[src/rtl/temporizador_pkg.sv]
// rtl/temporizador_pkg.sv - shared BCD constants, digit record and arithmetic helpers for the mm:ss countdown (optional ADD_30S_EN helper)
package temporizador_pkg;

    localparam logic [3:0] BCD_MAX_UNI     = 4'd9;
    localparam logic [3:0] BCD_MAX_SEG_DEZ = 4'd5;
    localparam logic [3:0] TECLA_MAX       = 4'd9;

    typedef struct packed {
        logic [3:0] min_dez;
        logic [3:0] min_uni;
        logic [3:0] seg_dez;
        logic [3:0] seg_uni;
    } tempo_t;

    // Largest value the add path may produce: 99:59
    localparam tempo_t SATURACAO = '{min_dez: 4'd9, min_uni: 4'd9, seg_dez: 4'd5, seg_uni: 4'd9};

    // One-second BCD decrement; caller guarantees the value is not 00:00.
    // A seconds-tens digit above 5 simply decrements, so keyed 00:99 runs 99,98..90,89.
    function automatic tempo_t decrementa(input tempo_t t);
        tempo_t r;
        r = t;
        if (t.seg_uni != 4'd0) begin
            r.seg_uni = t.seg_uni - 4'd1;
        end else begin
            r.seg_uni = BCD_MAX_UNI;
            if (t.seg_dez != 4'd0) begin
                r.seg_dez = t.seg_dez - 4'd1;
            end else begin
                r.seg_dez = BCD_MAX_SEG_DEZ;
                if (t.min_uni != 4'd0) begin
                    r.min_uni = t.min_uni - 4'd1;
                end else begin
                    r.min_uni = BCD_MAX_UNI;
                    r.min_dez = t.min_dez - 4'd1;
                end
            end
        end
        return r;
    endfunction

`ifdef ADD_30S_EN
    // Adds 30 s; seconds are normalised to 0..59 with carry into minutes,
    // and anything past 99 minutes clamps to 99:59.
    function automatic tempo_t soma_30(input tempo_t t);
        tempo_t r;
        int     segs;
        int     mins;
        segs = int'(t.seg_dez) * 10 + int'(t.seg_uni) + 30;
        mins = int'(t.min_dez) * 10 + int'(t.min_uni) + segs / 60;
        segs = segs % 60;
        if (mins > 99) begin
            r = SATURACAO;
        end else begin
            r.min_dez = 4'(mins / 10);
            r.min_uni = 4'(mins % 10);
            r.seg_dez = 4'(segs / 10);
            r.seg_uni = 4'(segs % 10);
        end
        return r;
    endfunction
`endif

endpackage

[src/rtl/temporizador_divisor_tick.sv]
// rtl/temporizador_divisor_tick.sv - one-second prescaler producing a single-cycle tick while enabled
module divisor_tick #(
    parameter int TICKS_PER_SEC = 100
) (
    input  logic clk,
    input  logic rst,
    input  logic clear,
    input  logic en,
    output logic tick
);

    localparam int              W   = $clog2(TICKS_PER_SEC);
    localparam logic [W-1:0]    MAX = W'(TICKS_PER_SEC - 1);

    logic [W-1:0] cnt;

    // Count only while enabled; dropping en discards the partial second
    always_ff @(posedge clk) begin
        if (rst || clear || !en) begin
            cnt <= '0;
        end else if (cnt == MAX) begin
            cnt <= '0;
        end else begin
            cnt <= cnt + 1'b1;
        end
    end

    assign tick = en && (cnt == MAX);

endmodule

[src/rtl/temporizador.sv]
// rtl/temporizador.sv - mm:ss BCD countdown timer feeding the magnetron controller; ADD_30S_EN enables the +30 s strobe
import temporizador_pkg::*;

module temporizador #(
    parameter int TICKS_PER_SEC = 100
) (
    input  logic       clk,
    input  logic       rst,
    input  logic       clrn,
    input  logic       tecla_valida,
    input  logic [3:0] tecla,
    input  logic       ligar,
`ifdef ADD_30S_EN
    input  logic       adicionar_30,
`endif
    output logic [3:0] min_dez,
    output logic [3:0] min_uni,
    output logic [3:0] seg_dez,
    output logic [3:0] seg_uni,
    output logic       zero
);

    tempo_t tempo;
    logic   tick;

    divisor_tick #(
        .TICKS_PER_SEC(TICKS_PER_SEC)
    ) u_divisor (
        .clk  (clk),
        .rst  (rst),
        .clear(!clrn),
        .en   (ligar),
        .tick (tick)
    );

    // Digit registers: clear, then countdown, then +30 s, then keypad shift-in
    always_ff @(posedge clk) begin
        if (rst) begin
            tempo <= '0;
        end else if (!clrn) begin
            tempo <= '0;
        end else if (tick) begin
            if (!zero) begin
                tempo <= decrementa(tempo);
            end
`ifdef ADD_30S_EN
        end else if (adicionar_30) begin
            tempo <= soma_30(tempo);
`endif
        end else if (tecla_valida && !ligar && (tecla <= TECLA_MAX)) begin
            tempo <= '{min_dez: tempo.min_uni, min_uni: tempo.seg_dez,
                       seg_dez: tempo.seg_uni, seg_uni: tecla};
        end
    end

    assign min_dez = tempo.min_dez;
    assign min_uni = tempo.min_uni;
    assign seg_dez = tempo.seg_dez;
    assign seg_uni = tempo.seg_uni;
    assign zero    = (tempo == '0);

endmodule

[config.mk]
export PLATFORM = asap7
export DESIGN_NAME = temporizador
export DESIGN_NICKNAME = d
export VERILOG_FILES = /design/src/rtl/temporizador_pkg.sv /design/src/rtl/temporizador_divisor_tick.sv /design/src/rtl/temporizador.sv
export SDC_FILE = /design/constraint.sdc
export NUM_CORES = 1
export LEC_CHECK = 0
export BUFFER_PORTS_ARGS = -buffer_cell BUFx2_ASAP7_75t_R
export CAP_MARGIN = 20
export CORE_UTILIZATION = 58
export CORNER = WC
export CTS_CLUSTER_DIAMETER = 10
export CTS_CLUSTER_SIZE = 25
export DETAILED_ROUTE_END_ITERATION = 6
export PLACE_DENSITY = 0.89
export SYNTH_ARGS = -nofsm -noshare
export SYNTH_HDL_FRONTEND = slang
export SYNTH_SLANG_ARGS = --single-unit
[constraint.sdc]
# times in ps, capacitances in fF
create_clock -name clk -period 480 [get_ports clk]
set_input_delay 96 -clock clk [delete_from_list [all_inputs] [get_ports clk]]
set_output_delay 96 -clock clk [all_outputs]
set_load 2 [all_outputs]
==> results.tsv, run 1 <==
stage	metric	value	unit
cts	Worst-path clk slew	63	ps
grt	total congestion overflow	0	
layout	final std cells w/o fill	265	
die	Placement Rows	23	
pwr	combinational share of power	15.5	%
sta	Max Freq	2180	MHz
pwr	Design Power	84.1	uW
sta	Setup violations, final	0	
pwr	maximum VDD drop	1.43	mV
cts	number of clock sinks	23	
layout	layout cell share with drive strength beyond 1	33.8	%
sta	Hold Violations, Final	0	
place	port bufs	25	
critical_path	Critical Path Source	seg_uni[0]	
layout	Final Instance Area	26.1	um^2
detailed_routing	drt first pass iters	3	
critical_path	crit path max fanout	5	
sta	Clock Skews	6.62	ps
critical_path	CP endpoint kind	primary output	
sta	setup TNS	0	ps
layout	Post-layout nets	229	
layout	final core utilization	65.8	%
yosys	Syn Area/Cell	0.117	um^2
die	Die Height	8.41	um
yosys	Synth Register Bits	23	
worst_hold_path	hold path startpoint	ligar	
flow_run	Max Cap Viol	0	
detailed_routing	vias per inst	7.42	
cts	CTS buffer count	3	
place	dpl hpwl	354	um
layout	Fill cells	212	
detailed_routing	DRC viols	0	
critical_path	type of the worst setup path	reg2out	
die	Starting Density	60.3	%
pwr	clock power share	30.6	%
sta	Tcrit/Tclk final	95.4	%
yosys	FFs w/ async S/R, synth	0	%
layout	# diodes	0	
detailed_routing	DR vias	1966	
detailed_routing	final WL	496	um
yosys	syn nets	213	
yosys	Warnings, synthesis	1	
die	core area	39.6	um^2
sta	Slew HR	60.5	%
yosys	Cells after Synth	204	
worst_hold_path	worst hold path class	in2reg	
sta	min Tclk post-route	458	ps
yosys	area share of the largest cell type after synthesis	28.1	%
critical_path	FF-to-FF setup slack	32	ps
yosys	biggest area consumer among synthesized cells	DFFHQNx1	
cts	Post-CTS Setup Bufs	0	
yosys	sequential share of the synthesized area	28.1	%
grt	Tot GR Track Use	8.56	%
pwr	PD cells	3230	nW/um^2
pwr	Flop pwr share	53.9	%
yosys	Synth top cells by count	27 x INVx1, 23 x DFFHQNx1, 22 x AND3x1	
place	area of placed instances	25.4	um^2
layout	area delta synth->final	9.23	%
sta	Slew Limit Fails	0	
detailed_routing	DR iter-0 viols	54	
die	Die Wd	8.41	um
detailed_routing	average routed wire per standard cell	1.87	um
critical_path	reg2reg start	u_divisor.cnt[0]	
die	DIE AREA	70.8	um^2
detailed_routing	Post-DRT Antenna Nets	0	
sta	Slew @ Worst Pin	127	ps
yosys	Synth area leaders	DFFHQNx1 28%, AND3x1 8.1%, AO32x1 5.4%	
cts	CTS Hold Bufs	0	
cts	CTS tree	built	
yosys	Post-synth top flop	DFFHQNx1	
cts	CTS H-Tree Depth	1	
pwr	internal power	62.2	uW
cts	CTS Buffer Depth	2	
cts	Worst-Skew Late Latency	73	ps
die	I/O pin count	26	
status	status	finished, final reports clean	
cts	root buffer cell	BUFx2	
critical_path	CP Launch Type	flip-flop	
yosys	most numerous cell in the Yosys netlist	INVx1	
sta	RSZ-0062 raised after global routing	no	
pwr	sw frac	25.6	%
grt	first-pass GRT wire length	776	um
grt	largest net degree at the start of global routing	21	
critical_path	Critical Path AT	362	ps
place	Placed Cells	260	
grt	vias in the first global route	1802	
pwr	Leak Pwr	365	nW
pwr	NetSw	21.5	uW
yosys	synthesized cell area	23.9	um^2
critical_path	critical path required time	384	ps
yosys	Yosys cell types	33	
place	placer's final routability congestion estimate	0.541	
[timing repair]
item | 4_1_cts | 5_1_grt
resized for setup | 0 | 1
endpoints found under the setup margin | 0 | 3
endpoints found under the hold margin | 0 | 0
[cell usage in the layout, fill, tap and decap left out, drive strengths merged, types with 2 or more instances in the layout]
cell	synthesis	routed
DFFHQN	23	23
AND2	6	6
NAND3	2	2
BUF	29	43
OA21	5	5
OA31	2	3
OA211	8	8
AOI211	2	2
OR2	3	3
AND3	22	22
NOR3	2	2
OR3	10	10
AOI21	3	3
AO21	13	13
XOR2	2	2
NAND2	10	10
OAI21	4	4
AND4	7	7
AO32	11	11
INV	27	27
AND5	3	3
NOR2	3	3
[worst max-delay path, cell delays in order (launching register included)]
cell and delay (ps):
DFFHQNx1 111, AND4x1 63, AND4x2 72, BUFx2 43
[sequential cells by signal (all words and copies together) (netlist names)]
| name | count |
|---|---|
| min_dez | 4 |
| seg_uni | 4 |
| seg_dez | 4 |
| u_divisor.cnt | 7 |
| min_uni | 4 |
[final cells by class]
cell class	instances	area, um^2	area share (%)
Clock buffer	4	0.423	1.62
Inverter	27	1.18	4.53
Multi-Input combinational cell	126	13.6	52.0
Sequential cell	23	6.71	25.7
Tap cell	46	1.34	5.15
Timing Repair Buffer	39	2.84	10.9
[cells by family after synthesis]
family                 share of synthesized area (%)
AO/OA/AOI/OAI                                   25.9
buffers and inverters                           16.0
XOR/XNOR                                        2.02
AND/OR/NAND/NOR                                 27.9
flip-flops                                      28.1
[worst paths after layout]
| kind | to | cells after the start |
|---|---|---|
| worst max-delay path | zero | 3 |
| worst min register to register | u_divisor.cnt[2] | 2 |
| worst max register to register | min_dez[0] | 6 |
| worst min-delay path | u_divisor.cnt[1] | 2 |
[metrics by stage]
step / worst slack [ps] / hold slack [ps]
floorplan: 18.0 / 99.1
global placement: 29.5 / 106
detailed placement: 20.8 / 107
CTS: 11.5 / 52.6
global route: 13.1 / 51.0
finish: 22.2 / 53.8
[power groups by stage]
stage	clock network, mW	logic (mW)	registers (mW)
2_1_floorplan	0	0.0114	0.0472
6_report	0.0258	0.0130	0.0453
5_1_grt	0.0267	0.0135	0.0454
3_5_place_dp	0	0.0124	0.0472
3_3_place_gp	0	0.0123	0.0472
4_1_cts	0.0256	0.0125	0.0453
[per-layer routing]
layer	wire length [um]	track usage [%]
M7	0	0
M6	0	0
M5	13	2.52
M4	65	2.46
M3	235	17.0
M2	180	19.7
No activity file was read; power rests on OpenSTA's default activity.
==> inputs of run 2 (changes only) <==
--- a/config.mk
+++ b/config.mk
@@ -9,10 +9,12 @@
 export CAP_MARGIN = 20
 export CORE_UTILIZATION = 58
 export CORNER = WC
+export CTS_BUF_LIST = BUFx8_ASAP7_75t_R
 export CTS_CLUSTER_DIAMETER = 10
 export CTS_CLUSTER_SIZE = 25
 export DETAILED_ROUTE_END_ITERATION = 6
-export PLACE_DENSITY = 0.89
+export PLACE_DENSITY = 0.82
+export SETUP_SLACK_MARGIN = 30.0
 export SYNTH_ARGS = -nofsm -noshare
 export SYNTH_HDL_FRONTEND = slang
 export SYNTH_SLANG_ARGS = --single-unit
==> run 2 against run 1 <==
Design area rose by 0.84%. Combinational power barely moved. Routed wire length rose by 1.6%. Total power is 6.7% higher. Register-to-register slack gained 10 ps. Clock power grew 20%. Worst setup slack better by 20 ps. Worst hold slack better by 31 ps. Via count fell by 2.0%. Largest cell class unchanged. Critical path depth unchanged. Clock skew fell by 2.4 ps.
==> results.tsv, run 2 (synthesis gave the netlist of run 1 again) <==
stage	metric	value	unit	change
die	Die Height	8.41	um	unchanged
critical_path	type of the worst setup path	reg2out		
cts	CTS tree	built		
status	status	finished, final reports clean		
cts	CTS Buffer Depth	2		unchanged
detailed_routing	average routed wire per standard cell	1.89	um	+1.2%
place	Placed Cells	261		+0.38%
worst_hold_path	hold path startpoint	ligar		
cts	Worst-path clk slew	23	ps	-40 ps
layout	final core utilization	66.4	%	+0.55 points
sta	WHS	84.8	ps	+31.1 ps
layout	area delta synth->final	10.1	%	
critical_path	FF-to-FF setup slack	42	ps	+10 ps
critical_path	crit path max fanout	5		unchanged
die	core area	39.6	um^2	unchanged
sta	Tcrit/Tclk final	91.2	%	-4.1 points
sta	setup TNS	0	ps	unchanged
worst_hold_path	hold path endpoint	u_divisor.cnt[1]		
sta	Slew Limit Fails	0		unchanged
pwr	internal power	67.7	uW	+8.7%
sta	Max Freq	2280	MHz	+4.5%
critical_path	CP endpoint kind	primary output		
sta	Hold Violations, Final	0		unchanged
grt	first-pass GRT wire length	811	um	+4.5%
sta	RSZ-0062 raised after global routing	no		
layout	commonest non-fill, non-tap cell in the layout	BUFx2		
detailed_routing	vias per inst	7.24		-2.4%
detailed_routing	final WL	504	um	+1.6%
sta	Slew @ Worst Pin	98.2	ps	-28.4 ps
critical_path	R2R depth	6		unchanged
layout	max reg flops	7		unchanged
detailed_routing	DR WL M4	61	um	-6.2%
pwr	clock power share	34.5	%	+3.9 points
detailed_routing	Post-DRT Antenna Nets	0		unchanged
flow_run	Max Cap Viol	0		unchanged
critical_path	reg2reg start	u_divisor.cnt[0]		
sta	Clock Skews	4.23	ps	-2.39 ps
cts	CTS H-Tree Depth	1		unchanged
pwr	PD cells	3420	nW/um^2	+5.8%
pwr	NetSw	21.7	uW	+0.85%
die	Starting Density	60.3	%	unchanged
pwr	maximum VDD drop	1.67	mV	+17%
worst_hold_path	worst hold path class	in2reg		
pwr	Leak Pwr	370	nW	+1.3%
die	DIE AREA	70.8	um^2	unchanged
layout	layout cell share with drive strength beyond 1	33.6	%	-0.15 points
grt	total congestion overflow	0		unchanged
critical_path	CP Launch Type	flip-flop		
place	dpl hpwl	374	um	+5.5%
cts	CTS Hold Bufs	0		unchanged
cts	Worst-Skew Late Latency	65	ps	-8 ps
detailed_routing	routed length on M2	175	um	-2.8%
worst_hold_path	hold path depth	2		unchanged
layout	Biggest register	u_divisor.cnt		
die	Die Wd	8.41	um	unchanged
cts	CTS buffer count	3		unchanged
detailed_routing	M3 wire length	250	um	+6.4%
sta	min Tclk post-route	438	ps	-19.9 ps
die	I/O pin count	26		unchanged
die	Placement Rows	23		unchanged
pwr	sw frac	24.2	%	-1.4 points
detailed_routing	DR top layer	M5		
cts	number of clock sinks	23		unchanged
layout	# diodes	0		unchanged
pwr	combinational share of power	14.6	%	-0.9 points
detailed_routing	drt first pass iters	3		unchanged
critical_path	critical path required time	384	ps	about the same
place	port bufs	25		unchanged
detailed_routing	DRC viols	0		unchanged
critical_path	r2r endpoint	min_dez[0]		
grt	vias in the first global route	1802		unchanged
grt	Tot GR Track Use	9.04	%	+0.48 points
place	placer's final routability congestion estimate	0.518		-4.2%
sta	Setup violations, final	0		unchanged
detailed_routing	DR iter-0 viols	30		-44%
critical_path	Critical Path AT	342	ps	-20 ps
layout	final std cells w/o fill	266		+0.38%
detailed_routing	DR vias	1927		-2.0%
cts	root buffer cell	BUFx8		
pwr	Flop pwr share	50.9	%	-3.0 points
sta	Slew HR	69.3	%	+8.9 points
layout	most frequent cells in the layout	40 x BUFx2, 28 x INVx1, 23 x DFFHQNx1, 22 x AND3x1, 13 x AO21x1		
grt	largest net degree at the start of global routing	17		-19%
layout	Post-layout nets	230		+0.44%
-- run 2: power by group through the flow --
stage               combinational [mW]  clock (mW)  sequential [mW]
floorplan                       0.0114           0           0.0472
CTS                             0.0128      0.0310           0.0457
global placement                0.0123           0           0.0472
global route                    0.0136      0.0322           0.0457
finish                          0.0131      0.0310           0.0457
detailed placement              0.0125           0           0.0472
-- run 2: critical path: stages, from the launching register on --
cell and delay (ps):
DFFHQNx1 89, AND4x2 70, AND4x2 75, BUFx2 43
-- run 2: how the worst max path moves through the flow --
stage	endpoint	start	cells after the start
2_1_floorplan	seg_uni[3]	seg_uni[0]	9
3_5_place_dp	seg_uni[3]	min_uni[3]	5
3_3_place_gp	min_dez[0]	tecla[2]	6
4_1_cts	zero	min_uni[3]	3
6_report	zero	min_uni[3]	3
5_1_grt	min_dez[0]	u_divisor.cnt[0]	6
-- run 2: what timing repair did --
action                                  4_1_cts  5_1_grt
cloned                                        1        0
endpoints found under the setup margin        3        1
setup buffers                                 0        0
resized for setup                             0        1
pin swaps                                     1        0
-- run 2: metrics by stage --
stage	worst slack, ps	power [mW]	instance area (um^2)
final	42.1	0.0897	26.3
after CTS	33.0	0.0895	26.3
after global routing	32.8	0.0915	26.3
after detailed placement	21.8	0.0597	25.5
after global placement	28.8	0.0595	25.5
after floorplan	23.2	0.0587	23.9
-- run 2: routing by layer --
metal	global-route usage (%)	vias up
M1	-	747
M2	20.0	1007
M3	19.3	156
M4	2.04	17
M5	2.21	0
M6	0	0
M7	0	-
-- run 2: cell type report --
| type | instances | area, um^2 |
|---|---|---|
| clock buffer | 3 | 0.525 |
| clock inverter | 1 | 0.0437 |
| fill | 215 | 13.3 |
| inverter | 27 | 1.18 |
| multi-input combinational | 126 | 13.6 |
| sequential | 23 | 6.71 |
| tap | 46 | 1.34 |
| timing repair buffer | 40 | 2.92 |
